### src/rtl/drive_pkg.sv
// Shared encodings and constants for the drive-mode arbiter and its UART packet link.
package drive_pkg;

    typedef enum logic [1:0] {
        ST_OFF      = 2'd0,
        ST_HANDOVER = 2'd1,
        ST_RUN      = 2'd2
    } drive_state_e;

    localparam logic [1:0] TX_HDR          = 2'b10;
    localparam int         PKT_PLACE_BIT   = 4;
    localparam int         PKT_DESTROY_BIT = 5;

    localparam int         DET_FRONT = 0;
    localparam int         DET_LEFT  = 1;
    localparam int         DET_RIGHT = 2;
    localparam int         DET_BACK  = 3;

    localparam logic [3:0] DET_FAILSAFE = 4'b1111;

    // Bits needed to hold any value in 0..maxVal, never less than one.
    function automatic int cnt_width(input int maxVal);
        return (maxVal > 1) ? $clog2(maxVal + 1) : 1;
    endfunction

endpackage

### src/rtl/uart_pkt_link.sv
// UART packet link: validates and ages the inbound detector byte, and builds,
// change-detects, refreshes and handshakes the outbound moving/beacon byte.
module uart_pkt_link
    import drive_pkg::*;
#(
    parameter int         STALE_CYCLES   = 10_000_000,
    parameter int         REFRESH_CYCLES = 5_000_000,
    parameter logic [3:0] RX_HDR         = 4'h0
) (
    input  logic       clk,
    input  logic       rst_n,
    input  logic [3:0] moving_i,
    input  logic       beaconPlace_i,
    input  logic       beaconDestroy_i,
    input  logic [7:0] rxData_i,
    input  logic       rxValid_i,
    input  logic       txReady_i,
    output logic [7:0] txData_o,
    output logic       txValid_o,
    output logic [3:0] detector_o,
    output logic       detStale_o
);

    localparam int STALE_W = cnt_width(STALE_CYCLES);
    localparam int REFR_W  = cnt_width(REFRESH_CYCLES - 1);

    localparam logic [STALE_W-1:0] STALE_MAX   = STALE_W'(STALE_CYCLES);
    localparam logic [REFR_W-1:0]  REFRESH_MAX = REFR_W'(REFRESH_CYCLES - 1);

    logic [STALE_W-1:0] staleCnt_q, staleCnt_d;
    logic [3:0]         detector_q, detector_d;
    logic               detStale_q, detStale_d;
    logic               rxAccept;

    logic [7:0]         pkt;
    logic [7:0]         txData_q, txData_d;
    logic [7:0]         lastSent_q, lastSent_d;
    logic               txValid_q, txValid_d;
    logic               place_q, place_d;
    logic               destroy_q, destroy_d;
    logic [REFR_W-1:0]  refresh_q, refresh_d;
    logic               handshake;
    logic               refreshDue;

    // Detector ages out to the all-blocked fail-safe value if no good byte arrives.
    always_comb begin
        rxAccept   = rxValid_i && (rxData_i[7:4] == RX_HDR);
        staleCnt_d = staleCnt_q;
        detector_d = detector_q;
        detStale_d = detStale_q;
        if (rxAccept) begin
            staleCnt_d = '0;
            detector_d = rxData_i[3:0];
            detStale_d = 1'b0;
        end else if (staleCnt_q != STALE_MAX) begin
            staleCnt_d = staleCnt_q + STALE_W'(1);
            if (staleCnt_d == STALE_MAX) begin
                detStale_d = 1'b1;
                detector_d = DET_FAILSAFE;
            end
        end
    end

    // A beacon flag only drops when the packet being accepted actually carried it.
    always_comb begin
        pkt        = {TX_HDR, destroy_q, place_q, moving_i};
        handshake  = txValid_q && txReady_i;
        refreshDue = (refresh_q == REFRESH_MAX);
        place_d    = beaconPlace_i   || (place_q   && !(handshake && txData_q[PKT_PLACE_BIT]));
        destroy_d  = beaconDestroy_i || (destroy_q && !(handshake && txData_q[PKT_DESTROY_BIT]));
        txData_d   = txData_q;
        txValid_d  = txValid_q;
        lastSent_d = lastSent_q;
        refresh_d  = refreshDue ? refresh_q : refresh_q + REFR_W'(1);
        if (handshake) begin
            txValid_d  = 1'b0;
            lastSent_d = txData_q;
            refresh_d  = '0;
        end else if (!txValid_q && ((pkt != lastSent_q) || refreshDue)) begin
            txData_d  = pkt;
            txValid_d = 1'b1;
        end
    end

    always_ff @(posedge clk or negedge rst_n) begin
        if (!rst_n) begin
            staleCnt_q <= '0;
            detector_q <= DET_FAILSAFE;
            detStale_q <= 1'b1;
            txData_q   <= '0;
            txValid_q  <= 1'b0;
            lastSent_q <= '0;
            place_q    <= 1'b0;
            destroy_q  <= 1'b0;
            refresh_q  <= '0;
        end else begin
            staleCnt_q <= staleCnt_d;
            detector_q <= detector_d;
            detStale_q <= detStale_d;
            txData_q   <= txData_d;
            txValid_q  <= txValid_d;
            lastSent_q <= lastSent_d;
            place_q    <= place_d;
            destroy_q  <= destroy_d;
            refresh_q  <= refresh_d;
        end
    end

    assign txData_o   = txData_q;
    assign txValid_o  = txValid_q;
    assign detector_o = detector_q;
    assign detStale_o = detStale_q;

endmodule

### src/rtl/drive_mode_arbiter.sv
// Registered driving-mode arbiter: selects one mode controller, gates it with power
// and forces a stop-and-hold handover whenever the selected mode changes.
module drive_mode_arbiter
    import drive_pkg::*;
#(
    parameter int         N_MODES        = 4,
    parameter int         MODE_W         = 2,
    parameter int         STATE_W        = 2,
    parameter int         MOVE_W         = 4,
    parameter int         HOLD_CYCLES    = 50_000_000,
    parameter int         STALE_CYCLES   = 10_000_000,
    parameter int         REFRESH_CYCLES = 5_000_000,
    parameter logic [3:0] RX_HDR         = 4'h0
) (
    input  logic                       sys_clk,
    input  logic                       rst_n,
    input  logic                       power,
    input  logic [MODE_W-1:0]          mode_sel,
    input  logic [N_MODES*STATE_W-1:0] mode_state,
    input  logic [N_MODES*MOVE_W-1:0]  mode_moving,
    input  logic                       beacon_place,
    input  logic                       beacon_destroy,
    input  logic [7:0]                 rx_data,
    input  logic                       rx_valid,
    output logic [7:0]                 tx_data,
    output logic                       tx_valid,
    input  logic                       tx_ready,
    output logic [STATE_W-1:0]         state_out,
    output logic [MOVE_W-1:0]          moving_out,
    output logic [MODE_W-1:0]          cur_mode,
    output logic                       handover_busy,
    output logic [3:0]                 detector,
    output logic                       det_stale
);

    localparam int                HOLD_W   = cnt_width(HOLD_CYCLES - 1);
    localparam logic [HOLD_W-1:0] HOLD_MAX = HOLD_W'(HOLD_CYCLES - 1);

    drive_state_e         state_q;
    logic [MODE_W-1:0]    target_q;
    logic [MODE_W-1:0]    curMode_q;
    logic [HOLD_W-1:0]    hold_q;
    logic [STATE_W-1:0]   stateOut_q;
    logic [MOVE_W-1:0]    movingOut_q;
    logic                 busy_q;
    logic [STATE_W-1:0]   selState;
    logic [MOVE_W-1:0]    selMoving;
    logic                 targetValid;

    always_comb begin
        selState    = '0;
        selMoving   = '0;
        targetValid = int'(target_q) < N_MODES;
        for (int i = 0; i < N_MODES; i++) begin
            if (curMode_q == MODE_W'(i)) begin
                selState  = mode_state[i*STATE_W +: STATE_W];
                selMoving = mode_moving[i*MOVE_W +: MOVE_W];
            end
        end
    end

    // Any request change during the hold restarts the full stop period.
    always_ff @(posedge sys_clk or negedge rst_n) begin
        if (!rst_n) begin
            state_q     <= ST_OFF;
            target_q    <= '0;
            curMode_q   <= '0;
            hold_q      <= '0;
            stateOut_q  <= '0;
            movingOut_q <= '0;
            busy_q      <= 1'b0;
        end else if (!power) begin
            state_q     <= ST_OFF;
            curMode_q   <= '0;
            stateOut_q  <= '0;
            movingOut_q <= '0;
            busy_q      <= 1'b0;
        end else begin
            case (state_q)
                ST_OFF: begin
                    target_q <= mode_sel;
                    hold_q   <= HOLD_MAX;
                    busy_q   <= 1'b1;
                    state_q  <= ST_HANDOVER;
                end
                ST_HANDOVER: begin
                    if (mode_sel != target_q) begin
                        target_q <= mode_sel;
                        hold_q   <= HOLD_MAX;
                    end else if (hold_q != '0) begin
                        hold_q <= hold_q - HOLD_W'(1);
                    end else if (targetValid) begin
                        curMode_q <= target_q;
                        busy_q    <= 1'b0;
                        state_q   <= ST_RUN;
                    end
                end
                ST_RUN: begin
                    if (mode_sel != curMode_q) begin
                        target_q    <= mode_sel;
                        hold_q      <= HOLD_MAX;
                        stateOut_q  <= '0;
                        movingOut_q <= '0;
                        busy_q      <= 1'b1;
                        state_q     <= ST_HANDOVER;
                    end else begin
                        stateOut_q  <= selState;
                        movingOut_q <= selMoving;
                    end
                end
                default: state_q <= ST_OFF;
            endcase
        end
    end

    assign state_out     = stateOut_q;
    assign moving_out    = movingOut_q;
    assign cur_mode      = curMode_q;
    assign handover_busy = busy_q;

    uart_pkt_link #(
        .STALE_CYCLES  (STALE_CYCLES),
        .REFRESH_CYCLES(REFRESH_CYCLES),
        .RX_HDR        (RX_HDR)
    ) u_link (
        .clk            (sys_clk),
        .rst_n          (rst_n),
        .moving_i       (movingOut_q),
        .beaconPlace_i  (beacon_place),
        .beaconDestroy_i(beacon_destroy),
        .rxData_i       (rx_data),
        .rxValid_i      (rx_valid),
        .txReady_i      (tx_ready),
        .txData_o       (tx_data),
        .txValid_o      (tx_valid),
        .detector_o     (detector),
        .detStale_o     (det_stale)
    );

endmodule

### config.mk
export PLATFORM = ihp-sg13g2
export DESIGN_NAME = drive_mode_arbiter
export DESIGN_NICKNAME = d
export VERILOG_FILES = /design/src/rtl/drive_pkg.sv /design/src/rtl/uart_pkt_link.sv /design/src/rtl/drive_mode_arbiter.sv
export SDC_FILE = /design/constraint.sdc
export NUM_CORES = 1
export LEC_CHECK = 0
export BUFFER_PORTS_ARGS = -buffer_cell sg13g2_buf_2
export CORE_ASPECT_RATIO = 1.4
export CORE_MARGIN = 35
export CORE_UTILIZATION = 48
export DETAILED_ROUTE_END_ITERATION = 12
export PLACE_DENSITY = 0.69
export SYNTH_ARGS = -nofsm -noshare
export SYNTH_HDL_FRONTEND = slang
export SYNTH_SLANG_ARGS = --single-unit
### constraint.sdc
create_clock -name sys_clk -period 2.5 [get_ports sys_clk]
set_input_delay 0.5 -clock sys_clk [delete_from_list [all_inputs] [get_ports sys_clk]]
set_output_delay 0.5 -clock sys_clk [all_outputs]
set_load 0.02 [all_outputs]
Yosys cells after proc, flatten, opt, wreduce, memory -nomap -nowiden
Index checks and enable logic that the tools add are counted.

storage, ports and cells
  bits in registers = 108
  input bits = 41
  output and inout bits = 23
  logic and storage cells = 118

operators by class
  $add $sub $neg = 3
  eq/ne operators = 23
  mux-type cells = 47
  bitwise logic cells = 1
  reduce and logical (&&, ||, !) cells = 28

operators by type and width
  kind                                                                   count
  26-bit two-way mux                                                     3
  26-bit one-hot mux with 3 select lines                                 1
  24-bit two-way mux                                                     2
  23-bit two-way mux                                                     2
  4-bit two-way mux                                                      10
  2-bit two-way mux                                                      17
  26-bit nonzero test                                                    1
  26-bit by 1-bit subtractor with 26-bit output (second input constant)  1
  24-bit by 1-bit adder with 24-bit output (second input constant)       1
  24-bit equality test (second input constant)                           1
  24-bit != test (second input constant)                                 1
  23-bit by 1-bit adder with 23-bit output (second input constant)       1
  23-bit equality test (second input constant)                           1
  3-bit != test (second input constant)                                  4
  2-bit one-hot mux with 3 select lines                                  2
  4-bit AND reduction                                                    3
  1-bit two-way mux                                                      9
  2-bit != test (second input constant)                                  4
  1-bit logical AND                                                      7
  7-bit != test                                                          1
  2-bit equality test (second input constant)                            3
  2-bit by 1-bit != test with 1-bit output (second input constant)       3
  3-bit AND reduction                                                    2
  2-bit nonzero test                                                     3
  other kinds (11)                                                       19

Depth between registers and ports, before layout
Gate-level depths: netlist (run 1).

  word-level depth = 8
  depth in mapped cells = 8
  depth with buffers taken out = 5

Modules after synthesis
From an unflattened synthesis (run 1), not the netlist that was laid out.

second synthesis, totals
  cells, all modules = 569
  area total of the unflattened synthesis = 10109.5 µm²

modules (own cells, without submodules)
  module              instances  cells each  area an instance (µm²)  seq. area each (µm²)
  uart_pkt_link       1          325         5965.7                  3380.2
  drive_mode_arbiter  1          244         4143.7                  1910.6

Worst setup path after synthesis (run 1)
Ideal clock, no wire load.

  kind = in2reg
  from = input port mode_sel[0]
  to = register hold_q[8]
  setup time = 122 ps
  arrival time = 1320 ps
  data required time = 2378 ps
  path slack = 1058 ps
  stages = 7
  buffers on the path = 2
  cells stage by stage = xnor2_1 > and3_1 > buf_1 > and4_1 > buf_8 > or3_1 > mux2_1

on the way
  word-level cells in the longest chain between the ends = 3
  elaborated cells on any way between the ends = 7
  classes of those cells = eq/ne (4); mux (2); reduce/logical (1)

RTL lines
  item                                                                                            RTL line                                            text
  from (decl)                                                                                     drive_mode_arbiter.sv:18                            input logic [MODE_W-1:0] mode_sel,
  2-bit != test, on equally long branches                                                         drive_mode_arbiter.sv:87, drive_mode_arbiter.sv:99
  3-bit != test (no line) (tied with other cells)                                                 -
  4-bit AND reduction (no line) / 26-bit one-hot mux with 3 select lines (equally long branches)  -
  to (signal assigned)                                                                            drive_mode_arbiter.sv:91                            hold_q <= hold_q - HOLD_W'(1);
  to (decl)                                                                                       drive_mode_arbiter.sv:42                            logic [HOLD_W-1:0] hold_q;

Several ways; a longest one is shown, not always the timed one.
A chain may end at the register's enable or synchronous reset.

Worst setup path after layout (run 1)
  from = register hold_q[11]
  to = register hold_q[12]

on the way
  word-level cells in the longest chain between the ends = 4
  elaborated cells on any way between the ends = 7
  classes of those cells = add/sub (1); eq/ne (1); mux (3); reduce/logical (2)

RTL lines
  item                                           RTL line                  text
  26-bit by 1-bit subtractor with 26-bit output  drive_mode_arbiter.sv:91
  26-bit two-way mux                             drive_mode_arbiter.sv:90  end else if (hold_q != '0) begin
  26-bit two-way mux                             drive_mode_arbiter.sv:87  if (mode_sel != target_q) begin
  26-bit one-hot mux with 3 select lines         drive_mode_arbiter.sv:79  case (state_q)

Several ways; a longest one is shown, not always the timed one. The select of a mux whose other input is x is not followed.

==> impl_results.html, run 1 <==
<table>
<tr><th>Metric</th><th>Value</th></tr>
<tr><th colspan="2">Timing</th></tr>
<tr><td>Final max-slew violation count</td><td>0</td></tr>
<tr><td>Max Clk Rate</td><td>552 MHz</td></tr>
<tr><td>Setup Total Neg Slack</td><td>0 ns</td></tr>
<tr><td>Time the worst path needs with I/O delays and setup</td><td>1.81 ns</td></tr>
<tr><td>Slew at the pin with the worst max-slew slack</td><td>0.536 ns</td></tr>
<tr><td>Share of the clock period used by the worst path</td><td>72.4%</td></tr>
<tr><td>Final number of hold-violating endpoints</td><td>0</td></tr>
<tr><td>Number of setup violations in the final report</td><td>0</td></tr>
<tr><td>Post-route clock skew</td><td>0.00892 ns</td></tr>
<tr><td>Pins over their fanout limit</td><td>1</td></tr>
<tr><td>Setup repair after global routing missed its margin</td><td>no</td></tr>
<tr><td>Relative slew slack</td><td>78.6%</td></tr>
<tr><td>Final Worst Setup Slack</td><td>0.689 ns</td></tr>
<tr><th colspan="2">Routing</th></tr>
<tr><td>Final routed DRC violation total</td><td>0</td></tr>
<tr><td>Metal3 routed WL</td><td>7100 um</td></tr>
<tr><td>Detailed-route wire length per cell</td><td>27.7 um</td></tr>
<tr><td>Total Wirelength</td><td>18700 um</td></tr>
<tr><td>Average via count per standard cell</td><td>6.65</td></tr>
<tr><td>First-pass iteration count of the detailed router</td><td>5</td></tr>
<tr><td>Detailed-route via count</td><td>4490</td></tr>
<tr><td>Final ANT Viol Nets</td><td>0</td></tr>
<tr><td>DRT iter0 DRCs</td><td>260</td></tr>
<tr><td>Metal4 layer wire length in the routed design</td><td>500 um</td></tr>
<tr><td>DRT Metal2 WL</td><td>11100 um</td></tr>
<tr><th colspan="2">Pwr</th></tr>
<tr><td>Leakage power</td><td>661 nW</td></tr>
<tr><td>Clock share of power</td><td>32.4%</td></tr>
<tr><td>Pwr Density</td><td>379 nW/um^2</td></tr>
<tr><td>Switching power as a share of total power</td><td>17.6%</td></tr>
<tr><td>Logic pwr share</td><td>8.9%</td></tr>
<tr><td>Power dissipated by switching net loads</td><td>0.000781 W</td></tr>
<tr><td>Sequential group share of total power</td><td>58.7%</td></tr>
<tr><td>Internal</td><td>0.00365 W</td></tr>
<tr><td>Highest ir drop seen on vdd</td><td>6960 uV</td></tr>
<tr><th colspan="2">Placement</th></tr>
<tr><td>Number of I/O port buffers</td><td>62</td></tr>
<tr><td>Detail Placement HPWL</td><td>14700 um</td></tr>
<tr><td>Pre-CTS setup slack</td><td>0.584 ns</td></tr>
<tr><td>Gp weighted congestion</td><td>0.500</td></tr>
<tr><th colspan="2">Clock tree</th></tr>
<tr><td>Count of cells resized by post-cts repair</td><td>0</td></tr>
<tr><td>Root buf cell</td><td>sg13g2_buf_8</td></tr>
<tr><td>Clock tree from TritonCTS</td><td>done</td></tr>
<tr><td>H-tree depth reported by CTS</td><td>4</td></tr>
<tr><td>Clock sinks</td><td>108</td></tr>
<tr><td>Total of hold buffers inserted after clock tree synthesis</td><td>0</td></tr>
<tr><td>Source-to-sink clock delay at the later pin of the worst-skew pair</td><td>0.30 ns</td></tr>
<tr><td>Clock slew seen by the registers of the worst setup and hold paths</td><td>0.03 ns</td></tr>
<tr><td>Number of buffers on the longest clock path</td><td>2</td></tr>
<tr><td>Postcts setup bufs</td><td>0</td></tr>
<tr><td>TritonCTS buffer count</td><td>17</td></tr>
<tr><th colspan="2">Die</th></tr>
<tr><td>Die area</td><td>47800 um^2</td></tr>
<tr><td>Die extent in y</td><td>245 um</td></tr>
<tr><td>Core region area</td><td>21200 um^2</td></tr>
<tr><td>Die extent in x</td><td>195 um</td></tr>
<tr><td>Number of tapcells</td><td>0</td></tr>
<tr><td>Standard-cell rows</td><td>45</td></tr>
<tr><td>I/O pin cnt</td><td>64</td></tr>
<tr><td>Starting density of the core</td><td>49.5%</td></tr>
<tr><th colspan="2">Setup path</th></tr>
<tr><td>Launching element type of the critical path</td><td>register</td></tr>
<tr><td>Count of buffer and inverter cells on the critical path</td><td>0</td></tr>
<tr><td>Register-to-register setup slack</td><td>0.69 ns</td></tr>
<tr><td>CP endpoint kind</td><td>register</td></tr>
<tr><td>Path type of the worst setup path</td><td>reg2reg</td></tr>
<tr><td>Master of the slowest instance on the critical path</td><td>sg13g2_nand4_1</td></tr>
<tr><td>Data arrival time of the worst path</td><td>1.98 ns</td></tr>
<tr><td>Cell seen most often among critical-path stages</td><td>sg13g2_nand4_1</td></tr>
<tr><td>Critical path required time</td><td>2.67 ns</td></tr>
<tr><td>Crit path max-delay family</td><td>simple AND/OR/NAND/NOR gates</td></tr>
<tr><td>Worst-path fanout max</td><td>8</td></tr>
<tr><td>Crit-path max cell delay</td><td>0.50 ns</td></tr>
<tr><td>List of cells traversed by the critical path</td><td>nor4_1 &gt; and4_1 &gt; nand4_1 &gt; nand4_1 &gt; mux2_1</td></tr>
<tr><th colspan="2">Yosys</th></tr>
<tr><td>Synth cell types</td><td>37</td></tr>
<tr><td>Cell count after synthesis</td><td>598</td></tr>
<tr><td>Mapped Area</td><td>10500 um^2</td></tr>
<tr><td>Register area share after synthesis</td><td>50.3%</td></tr>
<tr><td>Most frequently used flop master after synthesis</td><td>sg13g2_dfrbpq_1</td></tr>
<tr><td>Dominant cell by count in the synthesized netlist</td><td>sg13g2_dfrbpq_1</td></tr>
<tr><td>Avg Synthesized Cell Area</td><td>17.6 um^2</td></tr>
<tr><td>Most area-hungry cell type in the Yosys netlist</td><td>sg13g2_dfrbpq_1</td></tr>
<tr><td>Commonest cells in the netlist</td><td>sg13g2_dfrbpq_1, sg13g2_nor2_1, sg13g2_o21ai_1</td></tr>
<tr><td>Top-area cell type share of the netlist area</td><td>50.3%</td></tr>
<tr><td>Flip-flop and latch count after synthesis</td><td>108</td></tr>
<tr><td>Biggest area contributors in the synthesized netlist</td><td>sg13g2_dfrbpq_1, sg13g2_mux2_1, sg13g2_nor2_1, sg13g2_xor2_1, sg13g2_xnor2_1</td></tr>
<tr><td>Synthesized netlist net count</td><td>639</td></tr>
<tr><td>Warnings, synthesis</td><td>1</td></tr>
<tr><th colspan="2">Outcome</th></tr>
<tr><td>Failing checks</td><td>fanout limit</td></tr>
<tr><td>Outcome</td><td>finished, violations left</td></tr>
<tr><th colspan="2">Min path</th></tr>
<tr><td>Path type of the worst min-delay path</td><td>reg2reg</td></tr>
<tr><th colspan="2">Run</th></tr>
<tr><td>Maximum capacitance violations</td><td>0</td></tr>
<tr><th colspan="2">Finish</th></tr>
<tr><td>Number of nets at the end of the flow</td><td>714</td></tr>
<tr><td>Diode insertion count for antenna repair</td><td>0</td></tr>
<tr><td>Share of cells above drive strength 1</td><td>13.5%</td></tr>
<tr><td>Area added between synthesis and finish</td><td>11.1%</td></tr>
<tr><th colspan="2">Global routing</th></tr>
<tr><td>Grt total ovfl</td><td>0</td></tr>
<tr><td>Gr usage total</td><td>5.27%</td></tr>
<tr><td>Antenna violations before repair</td><td>0</td></tr>
<tr><td>Largest net degree at the start of global routing</td><td>17</td></tr>
<tr><td>Vias in the first global route</td><td>4536</td></tr>
<tr><td>First-pass GRT wire length</td><td>30200 um</td></tr>
</table>
-- worst paths after layout --
check | start | endpoint | depth (start not counted)
worst max-delay path | hold_q[11] | hold_q[12] | 5
worst min-delay path | u_link.detStale_o | u_link.detStale_o | 2
worst max register to register | hold_q[11] | hold_q[12] | 5
worst min register to register | u_link.detStale_o | u_link.detStale_o | 2
max in group asynchronous | rst_n | u_link.refresh_q[19] | 4
min in group asynchronous | rst_n | u_link.staleCnt_q[2] | 1
-- state kept, by name, summed over array words and instances, names as in the netlist --
signal	count
u_link.detStale_o	1
u_link.detector_o	4
state_q	2
target_q	2
u_link.destroy_q	1
u_link.place_q	1
u_link.txData_o	7
handover_busy	1
u_link.lastSent_q	7
cur_mode	2
state_out	2
moving_out	4
u_link.staleCnt_q	24
u_link.txValid_o	1
u_link.refresh_q	23
hold_q	26
-- logic make-up after synthesis --
group,after synthesis,synth area share (%)
other cells,1,0.0691
simple gates,272,24.7
flops,108,50.3
compound gates,72,6.87
buf+inv,70,5.56
xor+xnor,47,6.49
mux,28,5.97
-- final cells by class --
type | count | area (um^2)
Inverter | 27 | 147
Clock buffer | 17 | 749
Tie cell | 1 | 7.26
Timing Repair Buffer | 99 | 836
Fill cell | 1168 | 9550
Sequential cell | 108 | 5290
Clock inverter | 4 | 21.8
Multi-Input combinational cell | 419 | 4630
-- worst register-to-register path, stage by stage, from the launching register on --
cell and delay (ns):
sg13g2_dfrbpq_1 0.21, sg13g2_nor4_1 0.26, sg13g2_and4_1 0.32, sg13g2_nand4_1 0.50
sg13g2_nand4_1 0.21, sg13g2_mux2_1 0.20
-- power by group through the flow --
stage | combinational [W] | sequential [W] | clock, W
2_1_floorplan | 0.000276 | 0.00260 | 0
3_3_place_gp | 0.000386 | 0.00261 | 0
3_5_place_dp | 0.000397 | 0.00262 | 0
4_1_cts | 0.000399 | 0.00260 | 0.00147
5_1_grt | 0.000438 | 0.00262 | 0.00152
6_report | 0.000395 | 0.00260 | 0.00143
-- layout by cell type, fill, tap and decap left out, types with 24 or more instances in the layout --
| master | count |
|---|---|
| sg13g2_buf_1 | 34 |
| sg13g2_buf_2 | 65 |
| sg13g2_dfrbpq_1 | 108 |
| sg13g2_inv_1 | 31 |
| sg13g2_nand2_1 | 28 |
| sg13g2_nand3_1 | 32 |
| sg13g2_nand4_1 | 27 |
| sg13g2_nor2_1 | 53 |
| sg13g2_o21ai_1 | 36 |
| sg13g2_xor2_1 | 24 |
-- layer usage --
layer   global-route usage (%)  part of all wire (%)  vias up
Metal4                       0                   2.7        4
Metal5                       0                 0.016        -
Metal3                    7.17                    38      116
Metal2                    14.7                    59     2039
Metal1                       -                     -     2331
-- per-stage QoR --
stage	std cells	instance area [um^2]	hold slack (ns)	power [W]	util [%]
global placement	654	10900	0.287	0.00300	51.4
global route	675	11700	0.322	0.00459	55.0
detailed placement	654	10900	0.297	0.00302	51.4
finish	675	11700	0.300	0.00443	55.0
floorplan	598	10500	0.273	0.00288	-
CTS	675	11700	0.305	0.00447	55.0
Note: power is estimated with default switching activity, not from simulation.
==> inputs of run 2 (changes only) <==
ABC_AREA = 1   (was unset)
clock period = 1.8 ns   (was 2.5 ns; I/O delays follow)
==> impl_results.html, run 2 <==
<table>
<tr><th>Metric</th><th>Value</th></tr>
<tr><th colspan="2">Setup path</th></tr>
<tr><td>Worst R2R Path Depth</td><td>15 (was 5)</td></tr>
<tr><td>Reg2reg start</td><td>hold_q[1] (was hold_q[11])</td></tr>
<tr><td>List of cells traversed by the critical path</td><td>nor2_2 &gt; nand4_1 &gt; nor3_2 &gt; nand4_1 &gt; nor3_2 &gt; nand3_1 &gt; nor2_2 &gt; nand2_2 &gt; nor2_2 &gt; nand3_1 &gt; nand2_2 &gt; buf_8 &gt; buf_1 &gt; nand2_1 &gt; o21ai_1 (was nor4_1 &gt; and4_1 &gt; nand4_1 &gt; nand4_1 &gt; mux2_1)</td></tr>
<tr><td>Cell seen most often among critical-path stages</td><td>sg13g2_nor2_2 (was sg13g2_nand4_1)</td></tr>
<tr><td>Master of the slowest instance on the critical path</td><td>sg13g2_dfrbpq_2 (was sg13g2_nand4_1)</td></tr>
<tr><td>Worst-path fanout max</td><td>5 (was 8)</td></tr>
<tr><td>Launching element type of the critical path</td><td>register (unchanged)</td></tr>
<tr><td>Termination of the worst setup path</td><td>hold_q[19] (was hold_q[12])</td></tr>
<tr><td>Count of buffer and inverter cells on the critical path</td><td>2 (was 0)</td></tr>
<tr><td>Path type of the worst setup path</td><td>reg2reg (unchanged)</td></tr>
<tr><td>Critical R2R Capture</td><td>hold_q[19] (was hold_q[12])</td></tr>
<tr><td>Crit-path max cell delay</td><td>0.19 ns (was 0.50 ns)</td></tr>
<tr><td>Worst setup path startpoint</td><td>hold_q[1] (was hold_q[11])</td></tr>
<tr><td>Register-to-register setup slack</td><td>-0.04 ns (was 0.69 ns)</td></tr>
<tr><td>Critical path required time</td><td>1.96 ns (was 2.67 ns)</td></tr>
<tr><td>Total number of cells along the worst setup path</td><td>15 (was 5)</td></tr>
<tr><td>CP endpoint kind</td><td>register (unchanged)</td></tr>
<tr><td>Crit path max-delay family</td><td>simple AND/OR/NAND/NOR gates (unchanged)</td></tr>
<tr><td>Data arrival time of the worst path</td><td>2.00 ns (was 1.98 ns)</td></tr>
<tr><th colspan="2">Clock tree</th></tr>
<tr><td>Clock slew seen by the registers of the worst setup and hold paths</td><td>0.03 ns (about the same)</td></tr>
<tr><td>Clock tree from TritonCTS</td><td>done (unchanged)</td></tr>
<tr><td>TritonCTS buffer count</td><td>17 (unchanged)</td></tr>
<tr><td>Root buf cell</td><td>sg13g2_buf_8 (unchanged)</td></tr>
<tr><td>H-tree depth reported by CTS</td><td>4 (unchanged)</td></tr>
<tr><td>Total of hold buffers inserted after clock tree synthesis</td><td>0 (unchanged)</td></tr>
<tr><td>Clock sinks</td><td>108 (unchanged)</td></tr>
<tr><td>Source-to-sink clock delay at the later pin of the worst-skew pair</td><td>0.30 ns (about the same)</td></tr>
<tr><td>Number of buffers on the longest clock path</td><td>2 (unchanged)</td></tr>
<tr><th colspan="2">Global routing</th></tr>
<tr><td>Antenna violations before repair</td><td>0 (unchanged)</td></tr>
<tr><td>First-pass GRT wire length</td><td>29500 um (was 30200 um)</td></tr>
<tr><td>Gr usage total</td><td>5.36% (was 5.27%)</td></tr>
<tr><td>Largest net degree at the start of global routing</td><td>17 (unchanged)</td></tr>
<tr><td>Vias in the first global route</td><td>4724 (was 4536)</td></tr>
<tr><td>Grt total ovfl</td><td>0 (unchanged)</td></tr>
<tr><th colspan="2">Pwr</th></tr>
<tr><td>Logic pwr share</td><td>12.3% (was 8.9%)</td></tr>
<tr><td>Pwr Density</td><td>542 nW/um^2 (was 379 nW/um^2)</td></tr>
<tr><td>Clock share of power</td><td>31.1% (was 32.4%)</td></tr>
<tr><td>Power dissipated by switching net loads</td><td>0.00132 W (was 0.000781 W)</td></tr>
<tr><td>Leakage power</td><td>571 nW (was 661 nW)</td></tr>
<tr><td>Sequential group share of total power</td><td>56.5% (was 58.7%)</td></tr>
<tr><td>Highest ir drop seen on vdd</td><td>7770 uV (was 6960 uV)</td></tr>
<tr><td>Switching power as a share of total power</td><td>19.6% (was 17.6%)</td></tr>
<tr><td>Internal</td><td>0.00542 W (was 0.00365 W)</td></tr>
<tr><th colspan="2">Finish</th></tr>
<tr><td>Area added between synthesis and finish</td><td>21.5% (was 11.1%)</td></tr>
<tr><td>Area taken by flip-flops and latches</td><td>5310 um^2 (was 5290 um^2)</td></tr>
<tr><td>Filler cell count</td><td>1093 (was 1168)</td></tr>
<tr><td>Most used cells in the layout excluding fill and tap cells</td><td>sg13g2_buf_1, sg13g2_nand2_1, sg13g2_dfrbpq_1, sg13g2_inv_1, sg13g2_buf_2 (was sg13g2_dfrbpq_1, sg13g2_buf_2, sg13g2_nor2_1, sg13g2_o21ai_1, sg13g2_buf_1)</td></tr>
<tr><td>Non-filler instance count after layout</td><td>852 (was 675)</td></tr>
<tr><td>Largest register by flop count</td><td>hold_q (unchanged)</td></tr>
<tr><td>Area of the multi-input gates</td><td>4150 um^2 (was 4630 um^2)</td></tr>
<tr><td>Most common cell after layout, fill and taps aside</td><td>sg13g2_buf_1 (was sg13g2_dfrbpq_1)</td></tr>
<tr><td>Diode insertion count for antenna repair</td><td>0 (unchanged)</td></tr>
<tr><td>Share of cells above drive strength 1</td><td>19.5% (was 13.5%)</td></tr>
<tr><td>Flip-flop count of the largest register after layout</td><td>26 (unchanged)</td></tr>
<tr><td>Number of nets at the end of the flow</td><td>880 (was 714)</td></tr>
<tr><td>Leading registers by flop count</td><td>hold_q: 26 flops, u_link.staleCnt_q: 24 flops, u_link.refresh_q: 23 flops (unchanged)</td></tr>
<tr><th colspan="2">Yosys</th></tr>
<tr><td>Synthesized-area fraction occupied by and/or/nand/nor cells</td><td>27.8% (was 24.7%)</td></tr>
<tr><td>Avg Synthesized Cell Area</td><td>15.3 um^2 (was 17.6 um^2)</td></tr>
<tr><td>Dominant cell by count in the synthesized netlist</td><td>sg13g2_nand2_1 (was sg13g2_dfrbpq_1)</td></tr>
<tr><td>Share of the synthesized area in compound gates (AO/OA/AOI/OAI)</td><td>8.60% (was 6.87%)</td></tr>
<tr><td>Flip-flop and latch count after synthesis</td><td>108 (unchanged)</td></tr>
<tr><td>Synth cell types</td><td>33 (was 37)</td></tr>
<tr><td>Warnings, synthesis</td><td>1 (unchanged)</td></tr>
<tr><td>Commonest cells in the netlist</td><td>sg13g2_nand2_1, sg13g2_dfrbpq_1, sg13g2_inv_1 (was sg13g2_dfrbpq_1, sg13g2_nor2_1, sg13g2_o21ai_1)</td></tr>
<tr><td>Most frequently used flop master after synthesis</td><td>sg13g2_dfrbpq_1 (unchanged)</td></tr>
<tr><td>Fraction of synthesized cell area in xor and xnor cells</td><td>2.55% (was 6.49%)</td></tr>
<tr><td>Synthesized netlist net count</td><td>708 (was 639)</td></tr>
<tr><td>Share of cell area taken by muxes after synthesis</td><td>0.709% (was 5.97%)</td></tr>
<tr><td>Mapped Area</td><td>10200 um^2 (was 10500 um^2)</td></tr>
<tr><td>Biggest area contributors in the synthesized netlist</td><td>sg13g2_dfrbpq_1, sg13g2_nand2_1, sg13g2_o21ai_1, sg13g2_inv_1, sg13g2_nor2_1 (was sg13g2_dfrbpq_1, sg13g2_mux2_1, sg13g2_nor2_1, sg13g2_xor2_1, sg13g2_xnor2_1)</td></tr>
<tr><td>Cell count after synthesis</td><td>667 (was 598)</td></tr>
<tr><td>Largest family of logic cells by synthesized area</td><td>simple AND/OR/NAND/NOR gates (unchanged)</td></tr>
<tr><td>Register area share after synthesis</td><td>51.7% (was 50.3%)</td></tr>
<tr><td>Top-area cell type share of the netlist area</td><td>51.7% (was 50.3%)</td></tr>
<tr><td>Most area-hungry cell type in the Yosys netlist</td><td>sg13g2_dfrbpq_1 (unchanged)</td></tr>
<tr><th colspan="2">Placement</th></tr>
<tr><td>Number of I/O port buffers</td><td>62 (unchanged)</td></tr>
<tr><td>Total instance count after detailed placement</td><td>773 (was 654)</td></tr>
<tr><td>Gp weighted congestion</td><td>0.546 (was 0.500)</td></tr>
<tr><td>Detail Placement HPWL</td><td>14500 um (was 14700 um)</td></tr>
<tr><td>Pre-CTS setup slack</td><td>-0.0438 ns (was 0.584 ns)</td></tr>
<tr><th colspan="2">Routing</th></tr>
<tr><td>DRT Metal2 WL</td><td>11400 um (was 11100 um)</td></tr>
<tr><td>Topmost layer with routed signal wires</td><td>Metal5 (unchanged)</td></tr>
<tr><td>Average via count per standard cell</td><td>5.77 (was 6.65)</td></tr>
<tr><td>Detailed-route wire length per cell</td><td>22.5 um (was 27.7 um)</td></tr>
<tr><td>First-pass iteration count of the detailed router</td><td>4 (was 5)</td></tr>
<tr><td>Final ANT Viol Nets</td><td>0 (unchanged)</td></tr>
<tr><td>Metal3 routed WL</td><td>6950 um (was 7100 um)</td></tr>
<tr><td>Detailed-route via count</td><td>4915 (was 4490)</td></tr>
<tr><td>Metal4 layer wire length in the routed design</td><td>796 um (was 500 um)</td></tr>
<tr><td>Total Wirelength</td><td>19200 um (was 18700 um)</td></tr>
<tr><td>DRT iter0 DRCs</td><td>203 (was 260)</td></tr>
<tr><td>Final routed DRC violation total</td><td>0 (unchanged)</td></tr>
<tr><th colspan="2">Timing</th></tr>
<tr><td>Setup Total Neg Slack</td><td>-0.183 ns (was 0 ns)</td></tr>
<tr><td>Relative slew slack</td><td>88.6% (was 78.6%)</td></tr>
<tr><td>Final max-slew violation count</td><td>0 (unchanged)</td></tr>
<tr><td>Share of the clock period used by the worst path</td><td>102% (was 72.4%)</td></tr>
<tr><td>Slew at the pin with the worst max-slew slack</td><td>0.287 ns (was 0.536 ns)</td></tr>
<tr><td>Final number of hold-violating endpoints</td><td>0 (unchanged)</td></tr>
<tr><td>Time the worst path needs with I/O delays and setup</td><td>1.84 ns (was 1.81 ns)</td></tr>
<tr><td>Number of setup violations in the final report</td><td>19 (was 0)</td></tr>
<tr><td>Final Worst Setup Slack</td><td>-0.0387 ns (was 0.689 ns)</td></tr>
<tr><td>Post-route clock skew</td><td>0.00541 ns (was 0.00892 ns)</td></tr>
<tr><td>Setup repair after global routing missed its margin</td><td>yes (was no)</td></tr>
<tr><td>Max Clk Rate</td><td>544 MHz (was 552 MHz)</td></tr>
<tr><td>Pins over their fanout limit</td><td>1 (unchanged)</td></tr>
<tr><th colspan="2">Die</th></tr>
<tr><td>Die area</td><td>46900 um^2 (was 47800 um^2)</td></tr>
<tr><td>Core region area</td><td>20400 um^2 (was 21200 um^2)</td></tr>
<tr><td>Starting density of the core</td><td>50.1% (was 49.5%)</td></tr>
<tr><td>I/O pin cnt</td><td>64 (unchanged)</td></tr>
<tr><td>Number of tapcells</td><td>0 (unchanged)</td></tr>
<tr><td>Standard-cell rows</td><td>44 (was 45)</td></tr>
<tr><td>Die extent in x</td><td>193 um (was 195 um)</td></tr>
<tr><td>Die extent in y</td><td>243 um (was 245 um)</td></tr>
<tr><th colspan="2">Outcome</th></tr>
<tr><td>Outcome</td><td>finished, violations left (unchanged)</td></tr>
<tr><td>Failing checks</td><td>fanout limit, setup timing (was fanout limit)</td></tr>
<tr><th colspan="2">Run</th></tr>
<tr><td>Maximum capacitance violations</td><td>0 (unchanged)</td></tr>
<tr><th colspan="2">Min path</th></tr>
<tr><td>Path type of the worst min-delay path</td><td>in2reg (was reg2reg)</td></tr>
</table>
-- run 2: cell count changes after synthesis, sizes merged, moves of 11 or more --
cell / change
nand2: +107
inv: +67
nor3: +24
buf: -22
o21ai: +22
xor2: -21
and2: -20
mux2: -18
nor2: +17
nor4: -15
and4: -11
-- run 2: per-stage QoR --
step	hold WS, ns	instance area [um^2]	util, %	power, W
floorplan	0.246	10200	-	0.00430
global placement	0.258	11000	53.7	0.00454
detailed placement	0.269	11000	53.7	0.00458
CTS	0.185	12000	58.7	0.00670
global route	0.169	12400	60.8	0.00699
finish	0.221	12400	60.8	0.00674
-- run 2: final cells by class --
class / count / share of cell area, %
tie: 1 / 0.0584
multi-input combinational: 443 / 33.4
timing repair buffer: 174 / 12.8
clock buffer: 28 / 6.67
inverter: 94 / 4.19
clock inverter: 4 / 0.175
sequential: 108 / 42.7
-- run 2: timing repair --
action | 4_1_cts | 5_1_grt
gates resized for setup | 4 | 44
endpoints found under the setup margin | 15 | 39
setup buffers | 19 | 31
pin swaps | 6 | 21
-- run 2: worst register-to-register path: stages, from the launching register on --
cell and delay, ns:
sg13g2_dfrbpq_2 0.19, sg13g2_nor2_2 0.06, sg13g2_nand4_1 0.14, sg13g2_nor3_2 0.12
sg13g2_nand4_1 0.16, sg13g2_nor3_2 0.13, sg13g2_nand3_1 0.12, sg13g2_nor2_2 0.10
sg13g2_nand2_2 0.08, sg13g2_nor2_2 0.09, sg13g2_nand3_1 0.12, sg13g2_nand2_2 0.10
sg13g2_buf_8 0.11, sg13g2_buf_1 0.08, sg13g2_nand2_1 0.05, sg13g2_o21ai_1 0.05
-- run 2: worst min path at each step --
| stage | start | end | slack [ns] | cells after the start |
|---|---|---|---|---|
| 2_1_floorplan | u_link.staleCnt_q[0] | u_link.staleCnt_q[0] | 0.25 | 1 |
| 3_3_place_gp | u_link.staleCnt_q[0] | u_link.staleCnt_q[0] | 0.26 | 1 |
| 3_5_place_dp | u_link.staleCnt_q[0] | u_link.staleCnt_q[0] | 0.27 | 1 |
| 4_1_cts | beacon_destroy | u_link.destroy_q | 0.18 | 2 |
| 5_1_grt | beacon_destroy | u_link.destroy_q | 0.17 | 2 |
| 6_report | beacon_destroy | u_link.destroy_q | 0.22 | 2 |
-- run 2: metal layers --
metal,global-route usage (%),vias to the layer above
Metal1,-,2610
Metal3,7.32,137
Metal5,0,-
Metal4,0.0652,5
Metal2,14.8,2163
-- run 2: power groups by stage --
| stage | clock, W | sequential [W] | combinational, W |
|---|---|---|---|
| 2_1_floorplan | 0 | 0.00381 | 0.000492 |
| 3_3_place_gp | 0 | 0.00380 | 0.000733 |
| 3_5_place_dp | 0 | 0.00382 | 0.000759 |
| 4_1_cts | 0.00214 | 0.00378 | 0.000777 |
| 5_1_grt | 0.00222 | 0.00383 | 0.000929 |
| 6_report | 0.00210 | 0.00381 | 0.000831 |
-- run 2: cells by family after synthesis --
family | after synthesis
AOI/OAI and AO/OA | 92
other | 1
and+or+nand+nor | 329
muxes | 4
DFF | 108
xor gates and xnor gates | 18
buffers and inverters | 115
==> inputs of run 3 (changes only) <==
PLACE_DENSITY = 0.76   (was 0.69)
SKIP_LAST_GASP = 1   (was unset)
==> impl_results.html, run 3 (synthesized netlist as in run 2, its figures left out) <==
<table>
<tr><th>Metric</th><th>Value</th></tr>
<tr><th colspan="2">Routing</th></tr>
<tr><td>Detailed-route via count</td><td>4980 (was 4915)</td></tr>
<tr><td>Metal4 layer wire length in the routed design</td><td>763 um (was 796 um)</td></tr>
<tr><td>Metal3 routed WL</td><td>6360 um (was 6950 um)</td></tr>
<tr><td>Total Wirelength</td><td>19400 um (was 19200 um)</td></tr>
<tr><td>First-pass iteration count of the detailed router</td><td>4 (unchanged)</td></tr>
<tr><td>Final routed DRC violation total</td><td>0 (unchanged)</td></tr>
<tr><td>Final ANT Viol Nets</td><td>0 (unchanged)</td></tr>
<tr><td>Average via count per standard cell</td><td>5.89 (was 5.77)</td></tr>
<tr><td>DRT iter0 DRCs</td><td>324 (was 203)</td></tr>
<tr><td>Detailed-route wire length per cell</td><td>22.9 um (was 22.5 um)</td></tr>
<tr><td>DRT Metal2 WL</td><td>12200 um (was 11400 um)</td></tr>
<tr><th colspan="2">Min path</th></tr>
<tr><td>Start point of the worst min-delay path</td><td>tx_ready (was beacon_destroy)</td></tr>
<tr><td>Path type of the worst min-delay path</td><td>in2reg (unchanged)</td></tr>
<tr><td>Worst Hold End</td><td>u_link.txValid_o (was u_link.destroy_q)</td></tr>
<tr><td>Hold Path Cell Cnt</td><td>2 (unchanged)</td></tr>
<tr><th colspan="2">Die</th></tr>
<tr><td>I/O pin cnt</td><td>64 (unchanged)</td></tr>
<tr><td>Starting density of the core</td><td>50.1% (unchanged)</td></tr>
<tr><td>Standard-cell rows</td><td>44 (unchanged)</td></tr>
<tr><td>Number of tapcells</td><td>0 (unchanged)</td></tr>
<tr><td>Core region area</td><td>20400 um^2 (unchanged)</td></tr>
<tr><td>Die area</td><td>46900 um^2 (unchanged)</td></tr>
<tr><td>Die extent in y</td><td>243 um (unchanged)</td></tr>
<tr><td>Die extent in x</td><td>193 um (unchanged)</td></tr>
<tr><th colspan="2">Global routing</th></tr>
<tr><td>First-pass GRT wire length</td><td>29500 um (about the same)</td></tr>
<tr><td>Grt total ovfl</td><td>0 (unchanged)</td></tr>
<tr><td>Largest net degree at the start of global routing</td><td>17 (unchanged)</td></tr>
<tr><td>Vias in the first global route</td><td>4704 (was 4724)</td></tr>
<tr><td>Antenna violations before repair</td><td>0 (unchanged)</td></tr>
<tr><td>Gr usage total</td><td>5.39% (was 5.36%)</td></tr>
<tr><th colspan="2">Placement</th></tr>
<tr><td>Detail Placement HPWL</td><td>14600 um (was 14500 um)</td></tr>
<tr><td>Pre-CTS setup slack</td><td>-0.0904 ns (was -0.0438 ns)</td></tr>
<tr><td>Total cell area at the placement stage</td><td>11000 um^2 (about the same)</td></tr>
<tr><td>Gp weighted congestion</td><td>0.481 (was 0.546)</td></tr>
<tr><td>Number of I/O port buffers</td><td>62 (unchanged)</td></tr>
<tr><th colspan="2">Finish</th></tr>
<tr><td>Share of cells above drive strength 1</td><td>19.7% (was 19.5%)</td></tr>
<tr><td>Flip-flop count of the largest register after layout</td><td>26 (unchanged)</td></tr>
<tr><td>Diode insertion count for antenna repair</td><td>0 (unchanged)</td></tr>
<tr><td>Largest register by flop count</td><td>hold_q (unchanged)</td></tr>
<tr><td>Cell area after layout</td><td>12400 um^2 (about the same)</td></tr>
<tr><td>Filler cell count</td><td>1014 (was 1093)</td></tr>
<tr><td>Leading registers by flop count</td><td>hold_q: 26 flops, u_link.staleCnt_q: 24 flops, u_link.refresh_q: 23 flops (unchanged)</td></tr>
<tr><td>Most common cell after layout, fill and taps aside</td><td>sg13g2_buf_1 (unchanged)</td></tr>
<tr><td>Most used cells in the layout excluding fill and tap cells</td><td>sg13g2_buf_1, sg13g2_nand2_1, sg13g2_inv_1, sg13g2_dfrbpq_1, sg13g2_buf_2 (was sg13g2_buf_1, sg13g2_nand2_1, sg13g2_dfrbpq_1, sg13g2_inv_1, sg13g2_buf_2)</td></tr>
<tr><td>Layout Utilization</td><td>60.7% (was 60.8%)</td></tr>
<tr><td>Area added between synthesis and finish</td><td>21.3% (was 21.5%)</td></tr>
<tr><td>Number of nets at the end of the flow</td><td>874 (was 880)</td></tr>
<tr><th colspan="2">Setup path</th></tr>
<tr><td>Critical R2R Capture</td><td>u_link.staleCnt_q[17] (was hold_q[19])</td></tr>
<tr><td>Path type of the worst setup path</td><td>reg2reg (unchanged)</td></tr>
<tr><td>Data arrival time of the worst path</td><td>2.05 ns (was 2.00 ns)</td></tr>
<tr><td>List of cells traversed by the critical path</td><td>nand2_2 &gt; nor2_2 &gt; nand3_1 &gt; nor3_2 &gt; nand4_1 &gt; nor3_2 &gt; buf_2 &gt; buf_1 &gt; buf_1 &gt; buf_1 &gt; buf_1 &gt; buf_1 &gt; buf_1 &gt; buf_1 &gt; nor2_1 &gt; nor3_1 (was nor2_2 &gt; nand4_1 &gt; nor3_2 &gt; nand4_1 &gt; nor3_2 &gt; nand3_1 &gt; nor2_2 &gt; nand2_2 &gt; nor2_2 &gt; nand3_1 &gt; nand2_2 &gt; buf_8 &gt; buf_1 &gt; nand2_1 &gt; o21ai_1)</td></tr>
<tr><td>Critical path required time</td><td>1.96 ns (about the same)</td></tr>
<tr><td>Register-to-register setup slack</td><td>-0.1 ns (was -0.04 ns)</td></tr>
<tr><td>Master of the slowest instance on the critical path</td><td>sg13g2_nand4_1 (was sg13g2_dfrbpq_2)</td></tr>
<tr><td>Launching element type of the critical path</td><td>register (unchanged)</td></tr>
<tr><td>Worst R2R Path Depth</td><td>16 (was 15)</td></tr>
<tr><td>Worst-path fanout max</td><td>3 (was 5)</td></tr>
<tr><td>Crit-path max cell delay</td><td>0.22 ns (was 0.19 ns)</td></tr>
<tr><td>Reg2reg start</td><td>u_link.staleCnt_q[6] (was hold_q[1])</td></tr>
<tr><td>CP endpoint kind</td><td>register (unchanged)</td></tr>
<tr><td>Cell seen most often among critical-path stages</td><td>sg13g2_buf_1 (was sg13g2_nor2_2)</td></tr>
<tr><th colspan="2">Run</th></tr>
<tr><td>Maximum capacitance violations</td><td>0 (unchanged)</td></tr>
<tr><th colspan="2">Timing</th></tr>
<tr><td>Post-route clock skew</td><td>0.00709 ns (was 0.00541 ns)</td></tr>
<tr><td>Share of the clock period used by the worst path</td><td>105% (was 102%)</td></tr>
<tr><td>Relative slew slack</td><td>88.6% (about the same)</td></tr>
<tr><td>Pins over their fanout limit</td><td>1 (unchanged)</td></tr>
<tr><td>Setup Total Neg Slack</td><td>-0.371 ns (was -0.183 ns)</td></tr>
<tr><td>Max Clk Rate</td><td>528 MHz (was 544 MHz)</td></tr>
<tr><td>Number of setup violations in the final report</td><td>6 (was 19)</td></tr>
<tr><td>Final max-slew violation count</td><td>0 (unchanged)</td></tr>
<tr><td>Setup repair after global routing missed its margin</td><td>yes (unchanged)</td></tr>
<tr><td>Time the worst path needs with I/O delays and setup</td><td>1.90 ns (was 1.84 ns)</td></tr>
<tr><td>Slew at the pin with the worst max-slew slack</td><td>0.286 ns (was 0.287 ns)</td></tr>
<tr><td>Final number of hold-violating endpoints</td><td>0 (unchanged)</td></tr>
<tr><td>Final Worst Setup Slack</td><td>-0.0951 ns (was -0.0387 ns)</td></tr>
<tr><th colspan="2">Clock tree</th></tr>
<tr><td>Root buf cell</td><td>sg13g2_buf_8 (unchanged)</td></tr>
<tr><td>Clock sinks</td><td>108 (unchanged)</td></tr>
<tr><td>Source-to-sink clock delay at the later pin of the worst-skew pair</td><td>0.30 ns (about the same)</td></tr>
<tr><td>H-tree depth reported by CTS</td><td>4 (unchanged)</td></tr>
<tr><td>Clock slew seen by the registers of the worst setup and hold paths</td><td>0.03 ns (about the same)</td></tr>
<tr><td>Clock tree from TritonCTS</td><td>done (unchanged)</td></tr>
<tr><td>TritonCTS buffer count</td><td>17 (unchanged)</td></tr>
<tr><td>Number of buffers on the longest clock path</td><td>2 (unchanged)</td></tr>
<tr><th colspan="2">Pwr</th></tr>
<tr><td>Highest ir drop seen on vdd</td><td>9240 uV (was 7770 uV)</td></tr>
<tr><td>Leakage power</td><td>588 nW (was 571 nW)</td></tr>
<tr><td>Pwr Density</td><td>546 nW/um^2 (was 542 nW/um^2)</td></tr>
<tr><td>Sum of internal, switching and leakage power</td><td>0.00677 W (was 0.00674 W)</td></tr>
<tr><th colspan="2">Outcome</th></tr>
<tr><td>Outcome</td><td>finished, violations left (unchanged)</td></tr>
<tr><td>Failing checks</td><td>fanout limit, setup timing (unchanged)</td></tr>
</table>
run 3: metal layers:
layer   track usage (%)  up-vias  share of wire (%)
Metal2             15.8     2250                 63
Metal5                0        -                  0
Metal4            0.158        0                3.9
Metal1                -     2593                  -
Metal3             6.58      137                 33
run 3: through the flow:
step                hold WS [ns]  instances
finish                     0.215        846
global route               0.189        846
CTS                        0.186        812
detailed placement         0.266        770
global placement           0.263        770
floorplan                  0.246        667
run 3: final cells by class:
type                       instances  area (um^2)  share of cell area [%]
clock buffer                      28          829                    6.68
clock inverter                     4         21.8                   0.175
inverter                          94          519                    4.18
multi-input combinational        443         4160                    33.5
sequential                       108         5310                    42.8
tie                                1         7.26                  0.0585
timing repair buffer             168         1550                    12.5
run 3: worst max-delay path, delay by kind of cell, from the launching register on:
kind | cells | cell delay, ns
flops | 1 | 0.20
simple gates | 8 | 0.95
buf+inv | 8 | 0.61
run 3: where the power goes:
part           internal (W)  switching, W  total, W
clock               0.00141      0.000693   0.00210
combinational      0.000359      0.000498  0.000857
sequential          0.00366      0.000154   0.00382
run 3: worst max-delay path by stage:
stage	from	to	slack [ns]	cells past startpoint
floorplan	hold_q[1]	hold_q[6]	-0.10	17
global placement	hold_q[1]	hold_q[1]	0.02	15
detailed placement	hold_q[1]	hold_q[1]	-0.09	15
CTS	hold_q[0]	hold_q[10]	-0.03	15
global route	u_link.staleCnt_q[5]	u_link.staleCnt_q[17]	-0.21	16
finish	u_link.staleCnt_q[6]	u_link.staleCnt_q[17]	-0.1	16
run 3: repair_timing:
action	CTS	global route
hold buffers	0	0
gates resized for setup	6	43
setup buffers	12	35
endpoints found under the setup margin	18	43
pin swaps	8	28
